[config.mk]
export PLATFORM = ihp-sg13g2
export DESIGN_NAME = store_write_buffer
export DESIGN_NICKNAME = d
export VERILOG_FILES = /design/src/rtl/mem_access_pkg.sv /design/src/rtl/store_aligner.sv /design/src/rtl/store_write_buffer.sv
export SDC_FILE = /design/constraint.sdc
export NUM_CORES = 1
export LEC_CHECK = 0
export ABC_AREA = 1
export BUFFER_PORTS_ARGS = -buffer_cell sg13g2_buf_2
export CAP_MARGIN = 20
export CORE_MARGIN = 20
export CORE_UTILIZATION = 24
export CTS_CLUSTER_DIAMETER = 150
export DETAILED_ROUTE_END_ITERATION = 16
export PLACE_DENSITY = 0.42
export SETUP_SLACK_MARGIN = 0.3
export SYNTH_ARGS = -nofsm -noshare
export SYNTH_HDL_FRONTEND = slang
export SYNTH_HIERARCHICAL = 1
export SYNTH_SLANG_ARGS = --single-unit
[constraint.sdc]
create_clock -name clk -period 2.65 [get_ports clk]
set_input_delay 0.3975 -clock clk [delete_from_list [all_inputs] [get_ports clk]]
set_output_delay 0.3975 -clock clk [all_outputs]
set_load 0.01 [all_outputs]
[src/rtl/mem_access_pkg.sv]
// Shared memory-access encodings for the load-extraction and store paths,
// plus the store buffer entry layout.
package mem_access_pkg;

  localparam int MA_DATA_BITS = 32;
  localparam int MA_ADDR_BITS = 32;

  localparam logic [1:0] SZ_WORD  = 2'd0;
  localparam logic [1:0] SZ_BYTE  = 2'd1;
  localparam logic [1:0] SZ_HALF  = 2'd2;
  localparam logic [1:0] SZ_UNDEF = 2'd3;

  localparam logic [3:0] BE_ALL = 4'b1111;
  localparam logic [3:0] BE_LO  = 4'b0011;
  localparam logic [3:0] BE_HI  = 4'b1100;

  // Only the word address is kept; the lane is carried by be.
  typedef struct packed {
    logic [MA_ADDR_BITS-3:0] waddr;
    logic [MA_DATA_BITS-1:0] wdata;
    logic [3:0]              be;
  } swb_entry_t;

endpackage

[src/rtl/store_aligner.sv]
// Places right-justified store data onto byte lanes and derives byte enables;
// flags widths/offsets that cannot be expressed as a single aligned write.
module store_aligner
  import mem_access_pkg::*;
(
  input  logic [1:0]              addr_lo,
  input  logic [MA_DATA_BITS-1:0] data,
  input  logic [1:0]              store_word,
  output logic [MA_DATA_BITS-1:0] wdata,
  output logic [3:0]              be,
  output logic                    illegal
);

  always_comb begin
    wdata   = data;
    be      = 4'b0000;
    illegal = 1'b0;
    case (store_word)
      SZ_WORD: begin
        wdata   = data;
        be      = BE_ALL;
        illegal = (addr_lo != 2'b00);
      end
      SZ_BYTE: begin
        wdata = {4{data[7:0]}};
        be    = 4'b0001 << addr_lo;
      end
      SZ_HALF: begin
        wdata   = {2{data[15:0]}};
        be      = addr_lo[1] ? BE_HI : BE_LO;
        illegal = addr_lo[0];
      end
      default: begin
        illegal = 1'b1;
      end
    endcase
  end

endmodule

[src/rtl/store_write_buffer.sv]
// Store write buffer: aligns MEM-stage stores, queues them in a small FIFO and
// drains them to data memory over req/ack, flagging loads to pending words.
module store_write_buffer
  import mem_access_pkg::*;
#(
  parameter int DATA_BITS = MA_DATA_BITS,
  parameter int ADDR_BITS = MA_ADDR_BITS,
  parameter int DEPTH     = 4
) (
  input  logic                 clk,
  input  logic                 rst_n,
  input  logic                 st_valid,
  output logic                 st_ready,
  input  logic [ADDR_BITS-1:0] st_addr,
  input  logic [DATA_BITS-1:0] st_data,
  input  logic [1:0]           StoreWord,
  output logic                 misaligned,
  output logic                 mem_req,
  input  logic                 mem_ack,
  output logic [ADDR_BITS-1:0] mem_addr,
  output logic [DATA_BITS-1:0] mem_wdata,
  output logic [3:0]           mem_be,
  input  logic [ADDR_BITS-1:0] ld_addr,
  output logic                 ld_conflict,
  output logic                 empty
);

  localparam int PTR_W = $clog2(DEPTH);
  localparam int CNT_W = PTR_W + 1;
  localparam logic [CNT_W-1:0] CNT_FULL = CNT_W'(DEPTH);

  logic [PTR_W-1:0]     wr_ptr, rd_ptr;
  logic [CNT_W-1:0]     count;
  logic [DEPTH-1:0]     entry_valid;
  swb_entry_t           fifo [DEPTH];

  logic [DATA_BITS-1:0] al_wdata;
  logic [3:0]           al_be;
  logic                 al_illegal;
  logic                 accept, push, pop;
  swb_entry_t           head;
  logic                 unused_ld_lane;

  store_aligner u_aligner (
    .addr_lo    (st_addr[1:0]),
    .data       (st_data),
    .store_word (StoreWord),
    .wdata      (al_wdata),
    .be         (al_be),
    .illegal    (al_illegal)
  );

  assign st_ready = (count != CNT_FULL);
  assign empty    = (count == '0);
  assign mem_req  = !empty;
  assign accept   = st_valid && st_ready;
  assign push     = accept && !al_illegal;
  assign pop      = mem_req && mem_ack;

  assign head      = fifo[rd_ptr];
  assign mem_addr  = {head.waddr, 2'b00};
  assign mem_wdata = head.wdata;
  assign mem_be    = head.be;

  always_ff @(posedge clk or negedge rst_n) begin
    if (!rst_n) begin
      wr_ptr      <= '0;
      rd_ptr      <= '0;
      count       <= '0;
      entry_valid <= '0;
      misaligned  <= 1'b0;
    end else begin
      misaligned <= accept && al_illegal;
      if (push) begin
        wr_ptr <= wr_ptr + 1'b1;
      end
      if (pop) begin
        rd_ptr <= rd_ptr + 1'b1;
      end
      case ({push, pop})
        2'b10:   count <= count + 1'b1;
        2'b01:   count <= count - 1'b1;
        default: count <= count;
      endcase
      // wr_ptr never equals rd_ptr on a simultaneous push/pop unless empty,
      // and pop requires non-empty, so these never collide on one bit.
      for (int i = 0; i < DEPTH; i++) begin
        if (pop && rd_ptr == PTR_W'(i)) begin
          entry_valid[i] <= 1'b0;
        end
        if (push && wr_ptr == PTR_W'(i)) begin
          entry_valid[i] <= 1'b1;
        end
      end
    end
  end

  // Payload storage needs no reset: entry_valid and count qualify every read.
  always_ff @(posedge clk) begin
    if (push) begin
      fifo[wr_ptr] <= '{waddr: st_addr[ADDR_BITS-1:2], wdata: al_wdata, be: al_be};
    end
  end

  always_comb begin
    ld_conflict = 1'b0;
    for (int i = 0; i < DEPTH; i++) begin
      if (entry_valid[i] && fifo[i].waddr == ld_addr[ADDR_BITS-1:2]) begin
        ld_conflict = 1'b1;
      end
    end
  end

  assign unused_ld_lane = ^ld_addr[1:0];

endmodule

# Word level (Yosys, flattened, before mapping)
# Memory sizes are Yosys's and may differ from the RTL's.
# Cells that the tools add are included.
dict set report op_classes {
  n_reduce_logical 28
  eq_ne 15
  multipliers 0
  shift 1
  n_div 0
  n_mux 19
  n_bitwise 0
  n_addsub 4
  order_cmp 0
}
# operator count
set op_table {}
lappend op_table {{30-bit equality test} 4}
lappend op_table {{32-bit case mux with 2 select lines} 1}
lappend op_table {{1-bit logical AND} 16}
lappend op_table {{1-bit two-way mux} 14}
lappend op_table {{2-bit equality test, second input constant} 6}
lappend op_table {{4-bit case mux with 3 select lines} 1}
lappend op_table {{2-bit nonzero test} 6}
lappend op_table {{2-bit by 1-bit equality test with 1-bit output, second input constant} 4}
lappend op_table {{2-bit logical NOT} 3}
lappend op_table {{3-bit case mux with 2 select lines} 1}
lappend op_table {{2-bit by 1-bit adder with 2-bit output, second input constant} 2}
lappend op_table {{4-bit two-way mux} 1}
lappend op_table {{1-bit by 2-bit << shifter with 4-bit output, first input constant} 1}
lappend op_table {{3-bit by 1-bit adder with 3-bit output, second input constant} 1}
lappend op_table {{3-bit logical NOT} 1}
lappend op_table {{3-bit != test, second input constant} 1}
lappend op_table {{1-bit case mux with 3 select lines} 1}
lappend op_table {{3-bit by 1-bit subtractor with 3-bit output, second input constant} 1}
lappend op_table {{1-bit logical NOT} 2}
dict set report word_totals {
  output_inout_bits 73
  register_bits 12
  ram_bits 264
  wordCells 76
  romBits 0
  mem_count 1
  latch_bits 0
}
# name words width read_ports rd_clocked_by_memory_dff wr line
set memory_table {}
lappend memory_table {fifo 4 66 5 0 1 store_write_buffer.sv:35} ;# swb_entry_t fifo [DEPTH];

# Longest topological paths before layout
# Gate-level depths: netlist (run 1).
# An unclocked memory read counts as a cell.
dict set report logic_depth {
  ltp_word 7
  mapped_depth 13
}

# By module
# Netlist (run 1), hierarchy kept.
# module n_inst cells_per_inst seq_area_each_um2 area_per_inst_um2
set modules_own_cells {}
lappend modules_own_cells {store_write_buffer 1 1656 13520.9 25233.3}
lappend modules_own_cells {store_aligner 1 116 0.0 887.2}

# Worst setup path before layout (run 1)
# OpenSTA, ideal clock, no wires.
dict set report synth_path {
  kind {input-to-reg}
  start {input port StoreWord[1]}
  end {memory fifo[1][12] (netlist bit)}
  stages 12
  setup_ns 0.127
  slack_ns 1.221
  arrival_time_ns 1.303
  path_buffers 3
  path_cell_list {inv_2 > nand2_2 > inv_2 > a21oi_1 > inv_1 > nand2_2 > nor2_2 > nand2_1 > buf_4 > buf_8 > buf_8 > o21ai_1}
}
dict set report synth_via {
  elab_chain_cells 6
  elab_cells_between_ends 9
}
# item line
set synth_rtl {}
lappend synth_rtl {{start: declaration} store_write_buffer.sv:16} ;# input logic [1:0] StoreWord,
lappend synth_rtl {{2-bit equality test (tied with other cells)} store_aligner.sv:18} ;# case (store_word)
lappend synth_rtl {{1-bit case mux with 3 select lines (*)} store_aligner.sv:18}
lappend synth_rtl {{via al_illegal} store_write_buffer.sv:39} ;# logic al_illegal;
lappend synth_rtl {{1-bit logical NOT (*)} store_write_buffer.sv:57} ;# assign push = accept && !al_illegal;
lappend synth_rtl {{1-bit logical AND (*)} store_write_buffer.sv:57}
lappend synth_rtl {{1-bit two-way mux (*)} store_write_buffer.sv:100} ;# if (push) begin
lappend synth_rtl {{1-bit two-way mux (not written as such) (*)} store_write_buffer.sv:101} ;# fifo[wr_ptr] <= '{waddr: st_addr[ADDR_BITS-1:2], wdata: al_wdata, be: al_be};
lappend synth_rtl {{end: declaration} store_write_buffer.sv:35}
# Mark *: on every way through the listed nets, which the timed path passes. The rest lies on a longest branch.

# Final worst setup path (run 1)
dict set report layout_path {
  start {register rd_ptr[0]}
  end {output port mem_wdata[31]}
}
dict set report layout_via {
  elab_chain_cells 1
}
# item line
set layout_rtl {}
lappend layout_rtl {{start: declaration} store_write_buffer.sv:32} ;# logic [PTR_W-1:0] wr_ptr, rd_ptr;
lappend layout_rtl {{start signal: assignment} store_write_buffer.sv:78} ;# rd_ptr <= rd_ptr + 1'b1;
lappend layout_rtl {{memory 4 x 66 bit} -}
lappend layout_rtl {{end: declaration} store_write_buffer.sv:21} ;# output logic [DATA_BITS-1:0] mem_wdata,
# No other way between the ends.

==> results of run 1 <==
placed cells by master (no fill, tap or decap), drive strengths merged, types with 28 or more instances in the layout:
master	netlist	routed
dfrbpq	276	276
tiehi	1	264
nand2b	32	32
o21ai	314	314
inv	159	160
buf	109	377
nor2	105	105
nand2	572	572
a22oi	132	132
xor2	28	28
kinds of logic after synthesis:
group	share of synthesized area
AO/OA/AOI/OAI	0.165
XOR/XNOR	0.0250
other	0.000556
AND/OR/NAND/NOR	0.209
flip-flops	0.518
buffers and inverters	0.0834
metal layers:
metal   vias up  routed length (um)
Metal5        -                   0
Metal4        0                 998
Metal3      154               33300
Metal2     5880               37800
Metal1     6758                   -
report_power, final:
group          switching [mW]  internal [mW]  total, mW
Combinational            2.92           1.88       4.80
Clock                    1.39           2.69       4.08
Sequential               1.08           8.38       9.46
through the flow:
stage	setup slack [ns]	area [sq um]	std cells	power [mW]	hold slack (ns)
6_report	0.568	31800	2305	18.3	0.285
5_1_grt	0.353	31800	2305	19.4	0.284
4_1_cts	0.459	31800	2305	18.5	0.280
3_5_place_dp	0.494	29600	2255	14.4	0.281
3_3_place_gp	0.485	29600	2255	14.3	0.273
2_1_floorplan	1.22	28000	2036	12.0	0.260
worst reg2reg max path: stages, from the launching register on:
cell and delay, ns:
dfrbpq_1 0.23, nor2_2 0.09, a21oi_2 0.10, nand2_2 0.11, inv_2 0.05, nand3_1 0.41
buf_1 0.27, buf_1 0.18, o21ai_1 0.10
flip-flops by register name, indices dropped and copies added (netlist names):
signal       count
wr_ptr           2
rd_ptr           2
count            3
misaligned       1
entry_valid      4
fifo           264
cell type report:
| cell class | count | area, sq um |
|---|---|---|
| inverter | 159 | 871 |
| fill | 7348 | 75400 |
| tie | 266 | 1930 |
| timing repair buffer | 328 | 2860 |
| clock buffer | 49 | 2220 |
| sequential | 276 | 13500 |
| multi-input combinational | 1226 | 10400 |
| clock inverter | 1 | 10.9 |
worst min-delay path by stage:
stage / start / to / slack (ns)
floorplan: wr_ptr[0] / wr_ptr[0] / 0.26
global placement: wr_ptr[0] / wr_ptr[0] / 0.27
detailed placement: fifo[2][15] / fifo[2][15] / 0.28
CTS: rst_n / misaligned / 0.28
global route: rst_n / misaligned / 0.28
finish: fifo[1][1] / fifo[1][1] / 0.29
==> reports/metrics.csv, run 1 <==
stage;metric;value;unit
synth;ys_seq_area_frac;0.518;
global_route;grt_overflow;0;
timing;rsz0062_at_grt;no;
worst_setup_path;critPathRequiredTime;2.25;ns
power;irDropWorstVdd;0.0130;V
final_layout;nets;2403;
worst_setup_path;path_max_fanout;8;
worst_setup_path;worstSetupPathType;register to output port;
worst_setup_path;end_kind;output port;
worst_setup_path;path_delay_family;buffers and inverters;
timing;clock_skew;0.00554;ns
final_layout;final_util;0.297;
worst_setup_path;cp_common_cell;buf_1;
timing;drv_fanout;0;
synth;syn_area;26100;sq um
synth;synth_top_area_share;0.518;
worst_setup_path;cp.depth;7;
synth;syn_avg_cell_area;14.7;sq um
timing;tightestPinTransition;0.505;ns
floorplan;num_io_pins;175;
clocking;cts-resized-gates;0;
synth;synthTopCellsByCount;nand2_1, o21ai_1, dfrbpq_1;
global_route;grt_usage;0.0680;
worst_setup_path;cp-endpoint;mem_wdata[31];
run_status;outcome;finished clean;
global_route;metal3_usage;0.116;
clocking;hold_buffers;0;
global_route;busiest_layer;Metal2;
clocking;numCtsBuffers;44;
worst_setup_path;slowest_stage;buf_1;
clocking;clkTransAtPathRegs;0.03;ns
floorplan;die_h;370;um
worst_setup_path;critPathLaunchType;register;
timing;timing.fmax;480;MHz
placement;hpwl;58.7;mm
synth;synthTopCellsByArea;dfrbpq_1, nand2_1, o21ai_1;
drt;viasPerCell;5.55;
drt;postRouteWirelength;72.1;mm
timing;fin_crit_sh;0.786;
worst_hold_path;min_path_type;register to register;
global_route;grt_start_max_net_pins;9;
worst_setup_path;crit_chain;inv_1 -> nor2_2 -> buf_1 -> buf_1 -> a22oi_1 -> nand2_1 -> buf_2;
worst_setup_path;worstPathArrival;1.68;ns
global_route;antenna_found_initial;0;
drt;wl_per_cell;31.3;um
worst_setup_path;reg2reg_from;count[0];
floorplan;core;107000;sq um
global_route;metal4_usage;0;
synth;synth_warnings;4;
synth;synth_top_area_cell;dfrbpq_1;
floorplan;die_area;137000;sq um
final_layout;diodes;0;
worst_setup_path;path_buf_inv;4;
floorplan;die_width;370;um
clocking;cts_tree;built;
global_route;grt.metal2_usage;0.160;
timing;maxSlewViolCount;0;
timing;hold_viol;0;
worst_setup_path;worst_path_largest_cell_delay;0.26;ns
timing;setup-violations-final;0;
clocking;postCtsSetupBuffers;0;
drt;ant_nets;0;
clocking;htree_levels;3;
worst_setup_path;reg2reg_to;fifo[2][44];
worst_hold_path;min_path_cells;2;
final_layout;syn_to_final_growth;21.8;%
final_layout;layout-drive-gt1-share;0.111;
timing;max_slew_margin;0.799;
worst_setup_path;r2r_setup_slack;0.96;ns
clocking;clkLatencyLatePin;0.28;ns
synth;synth-seq-cells;276;
global_route;grt_pass1_vias;13400;
worst_setup_path;setup.worst_path.start;rd_ptr[0];
floorplan;initial_core_util;0.244;
drt;drc;0;
power;power_leakage;4840;nW
power;power.density;576;nW/um^2
flow_run;drv_cap;0;
timing;tns;0;ns
synth;syn_inst;1772;
worst_setup_path;reg2reg_depth;8;
drt;first_pass_iters;5;
clocking;clk_path_buf_depth;3;
floorplan;tap_cells;0;
synth;synth.most_common_cell;nand2_1;
timing;period_minus_slack;2.08;ns
floorplan;fp-row-count;86;
placement;port_buffers;170;
drt;num_vias;12800;
global_route;grt_first_pass_wirelength;104;mm
placement;place.gp.congestion;0.538;
drt;drtIter0Drc;566;
clocking;clockRootBuffer;buf_16;
synth;ys_types;24;
synth;ys.flop_type;dfrbpq_1;
clocking;clock-sinks;276;
No activity file was read; power rests on OpenSTA's default activity.
==> run 2: changes to the inputs <==
==> constraint.sdc (replaced) <==
create_clock -name clk -period 2 [get_ports clk]
set_input_delay 0.3 -clock clk [delete_from_list [all_inputs] [get_ports clk]]
set_output_delay 0.3 -clock clk [all_outputs]
set_load 0.01 [all_outputs]
==> reports/metrics.csv, run 2 (same netlist as run 1, synthesis figures left out) <==
stage;metric;value;unit
timing;max_slew_margin;0.877;
timing;period_minus_slack;1.59;ns
worst_setup_path;slowest_stage;xnor2_1;
placement;dp_slack;0.195;ns
floorplan;die_width;370;um
timing;fin_crit_sh;0.793;
drt;first_pass_iters;4;
drt;viasPerCell;5.52;
power;power.density;762;nW/um^2
power;internal_power;17.4;mW
power;p_sw;7.17;mW
power;irDropWorstVdd;0.0150;V
timing;tns;0;ns
worst_setup_path;worstSetupPathType;register to output port;
final_layout;largest_register_ffs;264;
power;combinationalPowerShare;0.271;
worst_setup_path;worstPathArrival;1.29;ns
worst_setup_path;reg2reg_depth;9;
floorplan;initial_core_util;0.244;
final_layout;layout_commonest_cell;nand2_1;
power;power_frac_seq;0.511;
worst_setup_path;critPathLaunchType;register;
global_route;grt_pass1_vias;13400;
timing;drv_fanout;0;
drt;drtIter0Drc;555;
timing;timing.fmax;631;MHz
final_layout;syn_to_final_growth;23.6;%
clocking;cts_tree;built;
drt;ant_nets;0;
placement;port_buffers;170;
timing;rsz0062_at_grt;yes;
timing;setup_slack;0.414;ns
global_route;grt_first_pass_wirelength;104;mm
worst_setup_path;critPathRequiredTime;1.70;ns
clocking;clock-sinks;276;
floorplan;num_io_pins;175;
worst_setup_path;end_kind;output port;
floorplan;die_area;137000;sq um
worst_setup_path;r2r_setup_slack;0.56;ns
clocking;clk_path_buf_depth;3;
drt;wl_per_cell;31.3;um
global_route;grt_overflow;0;
power;p_total;24.6;mW
clocking;clkTransAtPathRegs;0.03;ns
floorplan;fp-row-count;86;
final_layout;reg_top3;fifo x264, entry_valid x4, count x3;
final_layout;layout-drive-gt1-share;0.150;
final_layout;regMostFlops;fifo;
flow_run;drv_cap;0;
timing;setup-violations-final;0;
placement;place.gp.congestion;0.535;
timing;tightestPinTransition;0.307;ns
drt;drc;0;
clocking;clockRootBuffer;buf_16;
global_route;grt_start_max_net_pins;9;
timing;maxSlewViolCount;0;
power;sw_frac_of_total;0.291;
clocking;clkLatencyLatePin;0.28;ns
floorplan;core;107000;sq um
clocking;htree_levels;3;
final_layout;diodes;0;
drt;postRouteWirelength;72.4;mm
clocking;numCtsBuffers;44;
worst_setup_path;path_max_fanout;3;
run_status;outcome;finished clean;
drt;num_vias;12800;
global_route;antenna_found_initial;0;
worst_setup_path;cp_common_cell;nor2_2;
worst_setup_path;worst_path_largest_cell_delay;0.25;ns
worst_setup_path;crit_chain;xnor2_1 -> nand3_1 -> nor2_2 -> nand2_2 -> nor2_2 -> nor2_2 -> nand2_2 -> buf_2;
floorplan;tap_cells;0;
power;power_leakage;4810;nW
placement;hpwl;59.0;mm
final_layout;final_cell_mix;nand2_1, o21ai_1, tiehi, dfrbpq_1, buf_2;
worst_hold_path;min_path_type;primary input to asynchronous set/reset pin;
floorplan;die_h;370;um
power;clkPwrFrac;0.218;
final_layout;nets;2410;
timing;hold_viol;0;
global_route;grt_usage;0.0682;
timing;clock_skew;0.0113;ns
run 2: repair_timing:
action	4_1_cts	5_1_grt
resized for setup	31	53
pin swaps	2	13
endpoints found under the setup margin	64	65
setup buffers	2	3
hold buffers	0	0
endpoints found under the hold margin	0	0
run 2: metal layers:
layer / vias to the layer above / share of wire / wire length (um) / track usage
Metal4: 2 / 0.015 / 1100 / 0.000369
Metal5: - / 0.00012 / 9 / 0
Metal3: 159 / 0.46 / 33500 / 0.116
Metal2: 5831 / 0.52 / 37800 / 0.160
Metal1: 6785 / - / - / -
run 2: power by group through the flow:
stage	clock [mW]	sequential [mW]	combinational [mW]
CTS	5.45	12.6	6.68
floorplan	0	12.0	3.93
detailed placement	0	12.6	6.55
global placement	0	12.6	6.49
finish	5.36	12.6	6.68
global route	5.66	12.8	7.58
run 2: per-stage QoR:
stage	cells	area [sq um]	hold slack [ns]	utilization
after global placement	2257	29700	0.275	0.277
after detailed placement	2257	29700	0.279	0.277
after CTS	2310	32100	0.177	0.299
after floorplan	2036	28000	0.260	-
after global routing	2313	32300	0.169	0.301
final	2313	32300	0.230	0.301
run 2: path summary, 6_finish.rpt:
path,start,to
setup reg to reg,count[0],fifo[1][39]
hold / removal,rst_n,misaligned
setup / recovery,fifo[2][58],ld_conflict
min in group clk,st_valid,misaligned
max in group asynchronous,rst_n,rd_ptr[0]
hold reg to reg,fifo[1][6],fifo[1][6]
run 2: area by class of cell:
cell class	instances	area (sq um)
tie cells	266	1930
clock inverters	2	14.5
inverters	159	878
clock buffers	49	2220
repair buffers	335	3190
fillers	7345	74900
flip-flops and latches	276	13500
multi-input cells	1226	10500
run 2: critical path: cells and delay by family (launching register included):
family,cells,cell delay (ns)
buffers and inverters,1,0.09
flip-flops,1,0.20
XOR/XNOR,1,0.25
AND/OR/NAND/NOR,6,0.48
